**src/rtl/counter_match_sequencer.sv**
```systemverilog
// Two-player move sequencer around a shared up/down counter and its win/lose match tracker.
// Optional macro FIXED_PRIO_EN: player 0 always wins simultaneous requests (no round-robin pointer).
module counter_match_sequencer #(
  parameter int N         = 4,
  parameter int MAX_MOVES = 64,
  parameter int SCORE_W   = 8
) (
  input  logic               clk,
  input  logic               rst,
  input  logic               start,
  input  logic [N-1:0]       seed,
  input  logic [1:0]         req,
  input  logic [3:0]         req_mode,
  output logic [1:0]         gnt,
  output logic               cnt_init,
  output logic [N-1:0]       cnt_val,
  output logic [1:0]         cnt_ctrl,
  input  logic [N-1:0]       cnt_count,
  input  logic               winner,
  input  logic               loser,
  input  logic               gameover,
  input  logic [1:0]         who,
  output logic               busy,
  output logic               match_done,
  output logic [1:0]         champ,
  output logic [SCORE_W-1:0] score0,
  output logic [SCORE_W-1:0] score1
);

  localparam int                 MCW        = 1 + $clog2(MAX_MOVES);
  localparam logic [MCW-1:0]     MOVE_LIMIT = MCW'(MAX_MOVES);
  localparam logic [SCORE_W-1:0] SCORE_MAX  = '1;

  typedef enum logic [2:0] {
    S_IDLE,
    S_LOAD,
    S_ARB,
    S_STEP,
    S_WAIT,
    S_DONE
  } state_t;

  state_t state, state_nxt;

  logic [MCW-1:0]     move_cnt;
  logic [1:0]         mode_q;
  logic               player_q;
  logic               wait_ph;
  logic               win_seen, lose_seen, go_seen;
  logic [1:0]         who_q;

  logic               sel, grant, wait_last, end_go, end_limit, match_start;
  logic               win_any, lose_any, go_any;
  logic [1:0]         who_eff, champ_go, champ_lim;
  logic [SCORE_W-1:0] score_sel, score_adj, score0_nxt, score1_nxt;

  // Arbitration: sel names the player granted when req != 0.
`ifdef FIXED_PRIO_EN
  assign sel = ~req[0];
`else
  logic ptr;

  assign sel = (req == 2'b11) ? ptr : req[1];

  always_ff @(posedge clk) begin
    if (rst)        ptr <= 1'b0;
    else if (grant) ptr <= ~sel;
  end
`endif

  assign match_start = (state == S_IDLE) && start;

  // Event flags fold the live inputs into what was already seen earlier in the window.
  assign win_any  = win_seen | winner;
  assign lose_any = lose_seen | loser;
  assign go_any   = go_seen | gameover;
  assign who_eff  = go_seen ? who_q : who;

  // NOTE: every signal driven here gets a default first so no latch is inferred.
  always_comb begin
    state_nxt  = state;
    gnt        = 2'b00;
    cnt_init   = 1'b1;
    cnt_val    = cnt_count;
    cnt_ctrl   = 2'b00;
    grant      = 1'b0;
    wait_last  = 1'b0;
    end_go     = 1'b0;
    end_limit  = 1'b0;

    case (state)
      S_IDLE: if (start) state_nxt = S_LOAD;
      S_LOAD: begin
        cnt_val   = seed;
        state_nxt = S_ARB;
      end
      S_ARB: begin
        if (gameover) begin
          end_go    = 1'b1;
          state_nxt = S_DONE;
        end else if (req != 2'b00) begin
          grant     = 1'b1;
          gnt       = sel ? 2'b10 : 2'b01;
          state_nxt = S_STEP;
        end
      end
      S_STEP: begin
        cnt_init  = 1'b0;
        cnt_ctrl  = mode_q;
        state_nxt = S_WAIT;
      end
      S_WAIT: begin
        if (wait_ph) begin
          wait_last = 1'b1;
          if (go_any) begin
            end_go    = 1'b1;
            state_nxt = S_DONE;
          end else if (move_cnt == MOVE_LIMIT) begin
            end_limit = 1'b1;
            state_nxt = S_DONE;
          end else begin
            state_nxt = S_ARB;
          end
        end
      end
      S_DONE:  state_nxt = S_IDLE;
      default: state_nxt = S_IDLE;
    endcase
  end

  // One credit per move, applied as the WAIT window closes; winner beats loser.
  always_comb begin
    score_sel = player_q ? score1 : score0;
    score_adj = score_sel;
    if (win_any) begin
      if (score_sel != SCORE_MAX) score_adj = score_sel + 1'b1;
    end else if (lose_any) begin
      if (score_sel != '0) score_adj = score_sel - 1'b1;
    end

    score0_nxt = score0;
    score1_nxt = score1;
    if (match_start) begin
      score0_nxt = '0;
      score1_nxt = '0;
    end else if (wait_last) begin
      if (player_q) score1_nxt = score_adj;
      else          score0_nxt = score_adj;
    end
  end

  always_comb begin
    case (who_eff)
      2'b01:   champ_go = player_q ? 2'b10 : 2'b01;
      2'b10:   champ_go = player_q ? 2'b01 : 2'b10;
      default: champ_go = 2'b11;
    endcase

    if (score0_nxt > score1_nxt)      champ_lim = 2'b01;
    else if (score1_nxt > score0_nxt) champ_lim = 2'b10;
    else                              champ_lim = 2'b11;
  end

  // NOTE: state registers use non-blocking assignments so every flop samples pre-edge values.
  always_ff @(posedge clk) begin
    if (rst) begin
      state     <= S_IDLE;
      move_cnt  <= '0;
      mode_q    <= 2'b00;
      player_q  <= 1'b0;
      wait_ph   <= 1'b0;
      win_seen  <= 1'b0;
      lose_seen <= 1'b0;
      go_seen   <= 1'b0;
      who_q     <= 2'b00;
      champ     <= 2'b00;
      score0    <= '0;
      score1    <= '0;
    end else begin
      state  <= state_nxt;
      score0 <= score0_nxt;
      score1 <= score1_nxt;

      if (match_start) begin
        move_cnt  <= '0;
        champ     <= 2'b00;
        win_seen  <= 1'b0;
        lose_seen <= 1'b0;
        go_seen   <= 1'b0;
      end

      if (grant) begin
        mode_q   <= sel ? req_mode[3:2] : req_mode[1:0];
        player_q <= sel;
      end

      if (state == S_STEP) begin
        if (move_cnt != MOVE_LIMIT) move_cnt <= move_cnt + 1'b1;
        wait_ph   <= 1'b0;
        win_seen  <= 1'b0;
        lose_seen <= 1'b0;
        go_seen   <= 1'b0;
      end

      if (state == S_WAIT) begin
        wait_ph   <= 1'b1;
        win_seen  <= win_any;
        lose_seen <= lose_any;
        go_seen   <= go_any;
        who_q     <= who_eff;
      end

      if (end_go)         champ <= champ_go;
      else if (end_limit) champ <= champ_lim;
    end
  end

  assign busy       = (state != S_IDLE);
  assign match_done = (state == S_DONE);

endmodule

```
**config.mk**
```make
export PLATFORM = asap7
export DESIGN_NAME = counter_match_sequencer
export DESIGN_NICKNAME = d
export VERILOG_FILES = /design/src/rtl/counter_match_sequencer.sv
export SDC_FILE = /design/constraint.sdc
export NUM_CORES = 1
export LEC_CHECK = 0
export ABC_AREA = 1
export BUFFER_PORTS_ARGS = -buffer_cell BUFx2_ASAP7_75t_R
export CAP_MARGIN = 20
export CORE_MARGIN = 2.5
export CORE_UTILIZATION = 60
export CORNER = WC
export DETAILED_ROUTE_END_ITERATION = 12
export PLACE_DENSITY = 0.93
export SYNTH_ARGS = -nofsm -noshare
export SYNTH_HDL_FRONTEND = slang
export SYNTH_SLANG_ARGS = --single-unit
export TNS_END_PERCENT = 30
```
**constraint.sdc**
```tcl
# times in ps, capacitances in fF
create_clock -name clk -period 840 [get_ports clk]
set_input_delay 126 -clock clk [delete_from_list [all_inputs] [get_ports clk]]
set_output_delay 126 -clock clk [all_outputs]
set_load 0.5 [all_outputs]
```
# Word level (Yosys, flattened, before mapping)
# Cells that the tools add are included.
# Widths: inputs -> output; s select.
dict set report totals {
  in_bits 22
  out_inout_bits 29
  wordCells 104
  reg_bits 38
}
dict set report classes {
  n_lt_le_gt_ge 2
  reduce_logical 9
  eq_ne 14
  n_addsub 3
  n_mux 59
  bitwise 4
}
# operator n
set ops {}
lappend ops {{$mux 8} 11}
lappend ops {{$mux 2} 13}
lappend ops {{$mux 1} 22}
lappend ops {{$mux 7} 3}
lappend ops {{$mux 3} 6}
lappend ops {{$gt 8x8->1} 2}
lappend ops {{$pmux 3 s5} 1}
lappend ops {{$reduce_bool 3->1} 3}
lappend ops {{$add 8x1->8 const B} 1}
lappend ops {{$ne 8x8->1 const B} 1}
lappend ops {{$reduce_bool 8->1} 1}
lappend ops {{$sub 8x1->8 const B} 1}
lappend ops {{$add 7x1->7 const B} 1}
lappend ops {{$eq 7x7->1 const B} 1}
lappend ops {{$ne 7x7->1 const B} 1}
lappend ops {{$eq 3x2->1 const B} 2}
lappend ops {{$eq 3x3->1 const B} 2}
lappend ops {{$eq 2x2->1 const B} 2}
lappend ops {{$mux 4} 1}
lappend ops {{$ne 2x2->1 const B} 2}
lappend ops {{$pmux 2 s2} 1}
lappend ops {{$reduce_bool 2->1} 2}
lappend ops {{$eq 3x1->1 const B} 1}
lappend ops {{$logic_not 3->1} 1}
lappend ops {{other kinds (7)} 9}

# Logic depth before layout (Yosys ltp)
# Gate-level depths: netlist (run 1).
dict set report logic_depth {
  depth_word 13
  ltp_mapped 20
  mapped_depth_nobuf 18
}

# Worst setup path before layout (run 1)
# No wires, ideal clock.
dict set report synth_path {
  kind {register to register}
  startpoint {register player_q}
  endpoint {register champ[0]}
  t_required_ps 810.0
  setup_time_ps 30.0
  period_less_slack_ps 620.0
  path_slack_ps 220.0
  arrival_ps 590.0
  path_buffers 2
  stages_incl_launch_ff 16
  cell_sequence {DFFHQNx1 BUFx12f BUFx12f OAI21x1 NOR2x1 NAND2x2 NOR3x1 OAI21x1 OAI21x1 OAI21x1 XNOR2x2 NAND2x1 OAI21x1 AOI21x1 OAI21x1 AOI21x1}
}
dict set report synth_via {
  elab_chain_cells 13
  word_cells_on_any_way 24
  classes_between {2 x add/sub; 2 x order compare; 1 x eq/ne; 18 x mux; 1 x reduce/logical}
}
# item line
set synth_rtl {}
lappend synth_rtl {{start, declared} 47} ;# logic player_q;
lappend synth_rtl {{start signal, assigned} 194} ;# player_q <= sel;
lappend synth_rtl {{$mux 8} 133} ;# score_sel = player_q ? score1 : score0;
lappend synth_rtl {{$sub 8x1->8 / $reduce_bool 8->1 (equally long branches)} 138} ;# if (score_sel != '0) score_adj = score_sel - 1'b1;
lappend synth_rtl {{$mux 8} 138}
lappend synth_rtl {{$mux 8} 137} ;# end else if (lose_any) begin
lappend synth_rtl {{$mux 8} 135} ;# if (win_any) begin
lappend synth_rtl {{$mux 8} 147} ;# if (player_q) score1_nxt = score_adj;
lappend synth_rtl {{$mux 8} 146} ;# end else if (wait_last) begin
lappend synth_rtl {{$mux 8} 143} ;# if (match_start) begin
lappend synth_rtl {{$gt 8x8->1} 160} ;# else if (score1_nxt > score0_nxt) champ_lim = 2'b10;
lappend synth_rtl {{$mux 1} 160}
lappend synth_rtl {{$mux 2} 159} ;# if (score0_nxt > score1_nxt) champ_lim = 2'b01;
lappend synth_rtl {{$mux 2} 214} ;# else if (end_limit) champ <= champ_lim;
lappend synth_rtl {{$mux 2 (*)} 213} ;# if (end_go) champ <= champ_go;
lappend synth_rtl {{end signal, assigned} 213}
lappend synth_rtl {{end signal, assigned} 214}
lappend synth_rtl {{end, declared} 25} ;# output logic [1:0] champ,
# Every way passes the cells marked *; elsewhere a longest branch is shown, timed or not.
# A chain may end at the register's enable or synchronous reset.

# Worst setup path in the final report (run 1)
# Ends and elaborated chain as after synthesis.

==> results of run 1 <==
## worst max-delay path, delay by kind of cell, from the launching register on
family	cells	cell delay [ps]
xor+xnor	1	77
buf+inv	2	102
simple gates	3	117
compound gates	8	271
flops	1	140
## report_power, final
| part | total [mW] | switching [mW] | internal [mW] |
|---|---|---|---|
| logic | 0.0811 | 0.0473 | 0.0331 |
| registers | 0.0542 | 0.00350 | 0.0506 |
| clock network | 0.0220 | 0.0142 | 0.00776 |
## state kept, by name, summed over array words and instances (netlist names), 2 cells and up
name / count
champ: 2
score1: 8
move_cnt: 7
mode_q: 2
who_q: 2
state: 3
score0: 8
## metal layers
metal / part of all wire (%) / wire length (microns) / vias up
M7: 0 / 0 / -
M5: 4.9 / 53 / 2
M2: 34 / 373 / 2100
M6: 0 / 0 / 2
M1: - / - / 1663
M3: 51 / 552 / 274
M4: 9.7 / 105 / 58
## cells by family (layout without fill, tap and decap cells)
logic type | count (synthesis) | in the layout | share of synthesized area, %
simple gates | 194 | 194 | 34.5
buf+inv | 119 | 158 | 12.8
flops | 38 | 38 | 20.4
compound gates | 141 | 141 | 28.1
xor+xnor | 14 | 14 | 4.17
## worst paths after layout
check | start | end | slack, ps | cells after the start
max | player_q | champ[0] | 103 | 14
min | who[1] | who_q[1] | 90 | 4
max reg2reg | player_q | champ[0] | 103 | 14
min reg2reg | who_q[1] | who_q[1] | 98 | 2
## placed cells by master, fill, tap and decap left out, drive strengths merged
cell     n
AOI21   34
AO22     1
AO21    39
XOR2     9
OA21     9
OAI21   47
OR3      4
BUF     60
AND4     2
AND3    15
AND2    24
INV     98
NAND3    8
NOR3     5
OR2      1
AO32     1
DFFHQN  38
NAND2   69
NOR2    66
AOI211   1
XNOR2    5
OA211    9
## final cells by class
type                    instances  area share, %
clock inverters                 1          0.125
repair buffers                 53           6.66
clock buffers                   7          0.951
inverters                      97           7.61
well taps                      68           3.40
multi-input cells             349           62.2
flip-flops and latches         38           19.0
==> results.py, run 1 <==
metrics = {
    "critical_path": {
        "crit_required_ps": 897,
        "cpPeakStageDelay_ps": 140,
        "critPathCaptureType": "flip-flop",
        "arrival_ps": 794,
        "slowest_stage": "DFFHQNx2",
        "worst_setup_path_start_kind": "flip-flop",
        "crit_type": "flip-flop to flip-flop",
        "crit_path_frequent_cell": "OAI21x1",
        "cp_max_fo": 16,
        "crit_chain": "BUFx3 > OAI21x1 > NOR2x2 > INVx2 > NOR3x1 > OAI21x1 > OAI21x1 > OAI21x1 > XNOR2x2 > NAND2x1 > OAI21x1 > AOI21x1 > OAI21x1 > AOI21x1",
    },
    "grt": {
        "globalRoutem2Util_pct": 12.9,
        "overflow": 0,
        "first_global_vias": 3852,
        "grt_max_degree": 21,
        "grtUsagem3_pct": 13.2,
        "grt_first_pass_wirelength_microns": 1760,
        "gr-max-usage-layer": "M3",
        "grt_util_m4_pct": 1.59,
        "grt_usage_pct": 6.23,
    },
    "layout": {
        "final_cells": 613,
        "area_growth_pct": 7.39,
        "fill_cells": 464,
        "drive_above_1_share_pct": 25.3,
        "final_util_pct": 67.1,
        "final_nets": 566,
        "diodes": 0,
        "fin_area_sq_um": 58.2,
        "seq_area_sq_um": 11.1,
        "multiInputGateArea_sq_um": 36.2,
    },
    "clock_tree": {
        "insertion_delay_ps": 83,
        "clkTransAtPathRegs_ps": 62,
        "cts-root-buf": "BUFx2",
        "clkSinkCount": 38,
        "cts_tree": "built",
        "cts_buffer_depth": 2,
        "cts-resized-gates": 0,
        "holdBufCountCts": 0,
        "postCtsSetupBuffers": 0,
        "cts_made_buffers": 5,
        "h-tree-depth": 2,
    },
    "routing": {
        "drt_pass1_iterations": 4,
        "drc": 0,
        "drt-wirelength-per-cell_microns": 1.77,
        "vias_per_cell": 6.69,
        "num_vias": 4099,
        "wl_microns": 1080,
        "drt-initial-drc-count": 74,
        "final_antenna_net_count": 0,
    },
    "sta": {
        "fin_ws_ps": 103,
        "finalCritPeriodShare_pct": 87.8,
        "timing.fmax_mhz": 1360,
        "hold_violations": 0,
        "tightest_slew_ps": 219,
        "max_slew_margin_pct": 31.5,
        "period_minus_slack_ps": 737,
        "setup_viol": 0,
        "drv_slew": 0,
        "rsz0062_at_grt": "no",
        "skew_ps": 11.2,
        "holdWs_ps": 89.5,
        "tns_ps": 0,
    },
    "logic_synthesis": {
        "ys_seq_elements": 38,
        "synthTopCellsByCount": "INVx1 (87), NAND2x1 (63), NOR2x1 (63), OAI21x1 (47), AO21x1 (39)",
        "yosysWarnings": 1,
        "synthTopCellsByArea": "DFFHQNx1 (20%), NAND2x1 (10%), NOR2x1 (10%)",
        "synth_cell_types": 33,
        "synthesis.area_sq_um": 54.2,
        "synth_area_per_cell_sq_um": 0.107,
        "synth.top_cell.area_share_pct": 20.4,
        "synth_most_common_cell": "INVx1",
        "synth_top_area_cell": "DFFHQNx1",
        "synthCells": 506,
        "synth_nets": 528,
        "synth-seq-area-share_pct": 20.4,
        "synth-main-ff-cell": "DFFHQNx1",
        "synth-async-reset-ratio_pct": 0,
    },
    "worst_hold_path": {
        "min_path_type": "input pin to flip-flop",
    },
    "placement": {
        "dp_hpwl_microns": 929,
        "dp_slack_ps": 114,
        "io_buffer_count": 50,
        "gp_congestion": 0.579,
        "placed_area_sq_um": 57.6,
        "dp_cells": 605,
    },
    "pwr": {
        "power_density_mw_per_mm2": 2700,
        "total_power_uw": 157,
        "p_leak_nw": 797,
        "peakVddDrop_mv": 0.891,
    },
    "floorplanning": {
        "row_count": 34,
        "fp.dieW_microns": 14.5,
        "initial_core_util_pct": 62.5,
        "fp.dieH_microns": 14.5,
        "coreArea_sq_um": 86.8,
        "die_area_sq_um": 210,
        "ios": 51,
    },
    "flow_run": {
        "maxCapViolCount": 0,
    },
    "run_status": {
        "status": "finished clean",
    },
}
No activity file was read; power rests on OpenSTA's default activity.
==> run 2: changes to the inputs <==
--- a/config.mk
+++ b/config.mk
@@ -9,10 +9,10 @@
 export BUFFER_PORTS_ARGS = -buffer_cell BUFx2_ASAP7_75t_R
 export CAP_MARGIN = 20
 export CORE_MARGIN = 2.5
-export CORE_UTILIZATION = 60
+export CORE_UTILIZATION = 25
 export CORNER = WC
 export DETAILED_ROUTE_END_ITERATION = 12
-export PLACE_DENSITY = 0.93
+export PLACE_DENSITY = 0.53
 export SYNTH_ARGS = -nofsm -noshare
 export SYNTH_HDL_FRONTEND = slang
 export SYNTH_SLANG_ARGS = --single-unit
==> results.py, run 2 (synthesized netlist as in run 1, its figures left out) <==
metrics = {
    "critical_path": {
        "slowest_stage": "DFFHQNx2",
        "crit_required_ps": 898,
        "crit_path_frequent_cell": "NAND2x1",
        "crit_type": "flip-flop to flip-flop",
        "cp_max_fo": 15,
        "worstPathBufferInverterCount": 2,
        "critPathCaptureType": "flip-flop",
        "cp_top_family": "simple AND/OR/NAND/NOR gates",
        "worst_setup_path_start_kind": "flip-flop",
        "crit_chain": "BUFx3 > NAND2x1 > NAND2x1 > NAND2x1 > NOR2x2 > NAND2x2 > NOR2x1 > INVx2 > NAND2x1 > OAI21x1 > OAI21x1 > NAND2x1 > NAND2x1 > NOR2x1 > NAND2x1 > OAI21x1 > OAI21x1 > AOI21x1",
        "cpPeakStageDelay_ps": 138,
        "arrival_ps": 800,
    },
    "run_status": {
        "status": "finished clean",
    },
    "clock_tree": {
        "clkTransAtPathRegs_ps": 36,
        "clkSinkCount": 38,
        "postCtsSetupBuffers": 0,
        "holdBufCountCts": 0,
        "h-tree-depth": 2,
        "cts-root-buf": "BUFx4",
        "cts_made_buffers": 5,
        "cts-resized-gates": 0,
        "insertion_delay_ps": 82,
        "cts_tree": "built",
        "cts_buffer_depth": 2,
    },
    "grt": {
        "grt_max_degree": 21,
        "grt_first_pass_wirelength_microns": 1910,
        "grt_usage_pct": 3.78,
        "overflow": 0,
        "first_global_vias": 3789,
    },
    "sta": {
        "tightest_slew_ps": 221,
        "period_minus_slack_ps": 742,
        "timing.fmax_mhz": 1350,
        "max_slew_margin_pct": 30.9,
        "hold_violations": 0,
        "setup_viol": 0,
        "finalCritPeriodShare_pct": 88.4,
        "drv_slew": 0,
        "skew_ps": 6.04,
        "rsz0062_at_grt": "no",
        "tns_ps": 0,
    },
    "floorplanning": {
        "coreArea_sq_um": 210,
        "fp.dieW_microns": 19.7,
        "ios": 51,
        "die_area_sq_um": 389,
        "fp.dieH_microns": 19.7,
        "row_count": 53,
        "initial_core_util_pct": 25.8,
    },
    "layout": {
        "layout_common_cells": "INVx1 (87), NAND2x1 (63), NOR2x1 (63)",
        "fin_area_sq_um": 60.0,
        "final_common_cell": "INVx1",
        "diodes": 0,
        "drive_above_1_share_pct": 25.3,
        "reg_top3": "score0 x8, score1 x8, move_cnt x7",
        "final_nets": 566,
        "area_growth_pct": 10.6,
    },
    "routing": {
        "wl_m2_microns": 491,
        "drt-wirelength-per-cell_microns": 1.86,
        "wl_microns": 1210,
        "final_antenna_net_count": 0,
        "drc": 0,
        "drt_pass1_iterations": 4,
        "drt-initial-drc-count": 60,
        "wl_m3_microns": 577,
        "vias_per_cell": 6.09,
        "num_vias": 3965,
        "wl_m4_microns": 79,
    },
    "placement": {
        "dp_hpwl_microns": 1040,
        "gp_congestion": 0.557,
        "placed_area_sq_um": 58.7,
        "io_buffer_count": 50,
    },
    "pwr": {
        "power_density_mw_per_mm2": 2890,
        "p_leak_nw": 812,
        "peakVddDrop_mv": 0.696,
    },
    "flow_run": {
        "maxCapViolCount": 0,
    },
    "worst_hold_path": {
        "min_path_type": "input pin to flip-flop",
    },
}
run 2: cell types whose count changed in the layout (fill, tap and decap cells not counted):
cell    delta
BUFx2      -6
INVx3      -1
BUFx4      +5
BUFx10     +1
BUFx24     +1
run 2: final cells by class:
class	count	area [sq um]
Timing Repair Buffer	53	3.88
Clock buffer	8	1.27
Fill cell	1026	150
Inverter	97	4.43
Multi-Input combinational cell	349	36.2
Sequential cell	38	11.1
Tap cell	106	3.09
run 2: where the power goes:
part | switching (mW) | internal [mW] | total, mW
clock network | 0.0146 | 0.0233 | 0.0379
registers | 0.00349 | 0.0507 | 0.0543
logic | 0.0475 | 0.0331 | 0.0813
run 2: metal layers:
layer  track usage, %  vias to the layer above  share of wire, %
M1                  -                     1661                 -
M2               8.31                     2103                41
M3               7.54                      155                48
M4               1.12                       46               6.5
M5               1.35                        0               5.0
M6                  0                        0                 0
M7                  0                        -                 0
run 2: final timing paths:
check | end | from | depth (start not counted) | slack, ps
setup / recovery | champ[1] | player_q | 18 | 98
hold / removal | who_q[1] | who[1] | 4 | 98
hold reg to reg | who_q[1] | who_q[1] | 2 | 99
setup reg to reg | champ[1] | player_q | 18 | 98
run 2: worst reg2reg max path, stage by stage (launching register included):
cell and delay (ps):
DFFHQNx2 138, BUFx3 75, NAND2x1 44, NAND2x1 34, NAND2x1 53, NOR2x2 48, NAND2x2 33, NOR2x1 31
INVx2 17, NAND2x1 17, OAI21x1 20, OAI21x1 38, NAND2x1 50, NAND2x1 23, NOR2x1 19, NAND2x1 22
OAI21x1 24, OAI21x1 18, AOI21x1 18
run 2: metrics by stage:
stage                     utilization [%]  std cells  power, mW  hold slack (ps)  setup WS (ps)
after floorplan                         -        506      0.126             94.7            220
after global placement               27.9        643      0.138             97.1            114
after detailed placement             27.9        643      0.138             99.7            103
after CTS                            28.5        651      0.175             95.6           96.3
after global routing                 28.5        651      0.181             94.6           60.7
final                                28.5        651      0.174             98.3           97.7
==> run 3: changes to the inputs <==
--- a/config.mk
+++ b/config.mk
@@ -9,10 +9,10 @@
 export BUFFER_PORTS_ARGS = -buffer_cell BUFx2_ASAP7_75t_R
 export CAP_MARGIN = 20
 export CORE_MARGIN = 2.5
-export CORE_UTILIZATION = 25
+export CORE_UTILIZATION = 35
 export CORNER = WC
 export DETAILED_ROUTE_END_ITERATION = 12
-export PLACE_DENSITY = 0.53
+export PLACE_DENSITY = 0.64
 export SYNTH_ARGS = -nofsm -noshare
 export SYNTH_HDL_FRONTEND = slang
 export SYNTH_SLANG_ARGS = --single-unit
==> results.py, run 3 (synthesized netlist as in run 1, its figures left out) <==
metrics = {
    "run_status": {
        "status": "finished clean",
    },
    "clock_tree": {
        "cts_made_buffers": 5,
        "cts-resized-gates": 0,
        "postCtsSetupBuffers": 0,
        "insertion_delay_ps": 83,
        "cts-root-buf": "BUFx4",
        "holdBufCountCts": 0,
        "clkTransAtPathRegs_ps": 38,
        "cts_tree": "built",
        "h-tree-depth": 2,
        "cts_buffer_depth": 2,
        "clkSinkCount": 38,
    },
    "critical_path": {
        "crit_required_ps": 899,
        "worst_setup_path_start_kind": "flip-flop",
        "crit_type": "flip-flop to flip-flop",
        "regToRegStartpoint": "player_q",
        "arrival_ps": 801,
        "crit_start": "player_q",
        "critPathCaptureType": "flip-flop",
        "cp_max_fo": 15,
        "rrSetupSlack_ps": 98,
    },
    "routing": {
        "drt-wirelength-per-cell_microns": 1.78,
        "drt_pass1_iterations": 4,
        "final_antenna_net_count": 0,
        "vias_per_cell": 6.27,
        "drc": 0,
        "wl_microns": 1130,
        "num_vias": 3984,
        "drt-initial-drc-count": 108,
    },
    "pwr": {
        "peakVddDrop_mv": 0.777,
        "p_int_uw": 93.6,
        "power_density_mw_per_mm2": 2720,
        "total_power_uw": 161,
        "pwr-share-clk_pct": 15.9,
        "p_seq_share_pct": 33.7,
        "p_comb_share_pct": 50.4,
        "p_leak_nw": 800,
        "switching_power_uw": 66.3,
        "p_sw_share_pct": 41.3,
    },
    "layout": {
        "seq_area_sq_um": 11.1,
        "reg_top3": "score0 x8, score1 x8, move_cnt x7",
        "drive_above_1_share_pct": 25.3,
        "fin_area_sq_um": 59.0,
        "diodes": 0,
        "layout_common_cells": "INVx1 (87), NAND2x1 (63), NOR2x1 (63)",
        "final_common_cell": "INVx1",
        "final_nets": 566,
        "fill_cells": 792,
        "final_util_pct": 39.3,
        "area_growth_pct": 8.82,
        "multiInputGateArea_sq_um": 36.2,
    },
    "worst_hold_path": {
        "min-delay-start": "who[1]",
        "min_path_type": "input pin to flip-flop",
    },
    "floorplanning": {
        "row_count": 45,
        "coreArea_sq_um": 150,
        "fp.dieH_microns": 17.4,
        "initial_core_util_pct": 36.1,
        "fp.dieW_microns": 17.4,
        "die_area_sq_um": 304,
        "ios": 51,
    },
    "grt": {
        "first_global_vias": 3793,
        "grt_usage_pct": 4.60,
        "overflow": 0,
        "grt_max_degree": 21,
        "grt_first_pass_wirelength_microns": 1830,
    },
    "placement": {
        "gp_congestion": 0.535,
        "io_buffer_count": 50,
        "dp_hpwl_microns": 961,
        "placed_area_sq_um": 58.3,
    },
    "sta": {
        "period_minus_slack_ps": 742,
        "skew_ps": 5.29,
        "drv_slew": 0,
        "tightest_slew_ps": 215,
        "setup_viol": 0,
        "hold_violations": 0,
        "max_slew_margin_pct": 32.9,
        "timing.fmax_mhz": 1350,
        "tns_ps": 0,
        "rsz0062_at_grt": "no",
        "finalCritPeriodShare_pct": 88.4,
    },
    "flow_run": {
        "maxCapViolCount": 0,
    },
}
run 3: cell count changes in the layout (fill, tap and decap cells not counted):
| cell | delta |
|---|---|
| BUFx10 | -1 |
| INVx5 | +1 |
| BUFx24 | -1 |
| INVx3 | +2 |
| BUFx4f | -1 |
run 3: final cells by class:
class	instances	area share [%]
clock buffer	5	0.865
inverter	97	7.51
tap	90	4.45
timing repair buffer	53	6.57
multi-input combinational	349	61.4
sequential	38	18.8
clock inverter	3	0.420
run 3: path summary, 6_finish.rpt:
check | to | cells after the start
worst min-delay path | who_q[1] | 4
worst min register to register | who_q[1] | 2
worst max-delay path | champ[1] | 18
worst max register to register | champ[1] | 18
run 3: power groups by stage:
stage          logic (mW)  clock network, mW  registers (mW)
6_report           0.0810             0.0255          0.0542
5_1_grt            0.0862             0.0272          0.0546
4_1_cts            0.0817             0.0258          0.0542
3_5_place_dp       0.0814                  0          0.0561
3_3_place_gp       0.0809                  0          0.0561
2_1_floorplan      0.0709                  0          0.0555
run 3: critical path, stage by stage, from the launching register on:
cell      delay, ps
DFFHQNx2        139
BUFx3            76
NAND2x1          36
NAND2x1          34
NAND2x1          55
NOR2x2           48
NAND2x2          31
NOR2x1           30
INVx2            17
NAND2x1          17
OAI21x1          19
OAI21x1          36
NAND2x1          49
NAND2x1          22
NOR2x1           20
NAND2x1          21
OAI21x1          23
OAI21x1          18
AOI21x1          18
run 3: layer usage:
metal	GRT usage (%)	routed length (microns)	vias up
M1	-	-	1661
M2	10.2	458	2106
M3	9.02	529	177
M4	1.60	91	40
M5	1.44	49	0
M6	0	0	0
M7	0	0	-
run 3: per-stage QoR:
| stage | worst slack [ps] | hold slack [ps] | cells |
|---|---|---|---|
| 2_1_floorplan | 220 | 94.7 | 506 |
| 3_3_place_gp | 121 | 96.9 | 627 |
| 3_5_place_dp | 104 | 99.0 | 627 |
| 4_1_cts | 101 | 96.3 | 635 |
| 5_1_grt | 64.2 | 94.0 | 635 |
| 6_report | 97.8 | 97.1 | 635 |
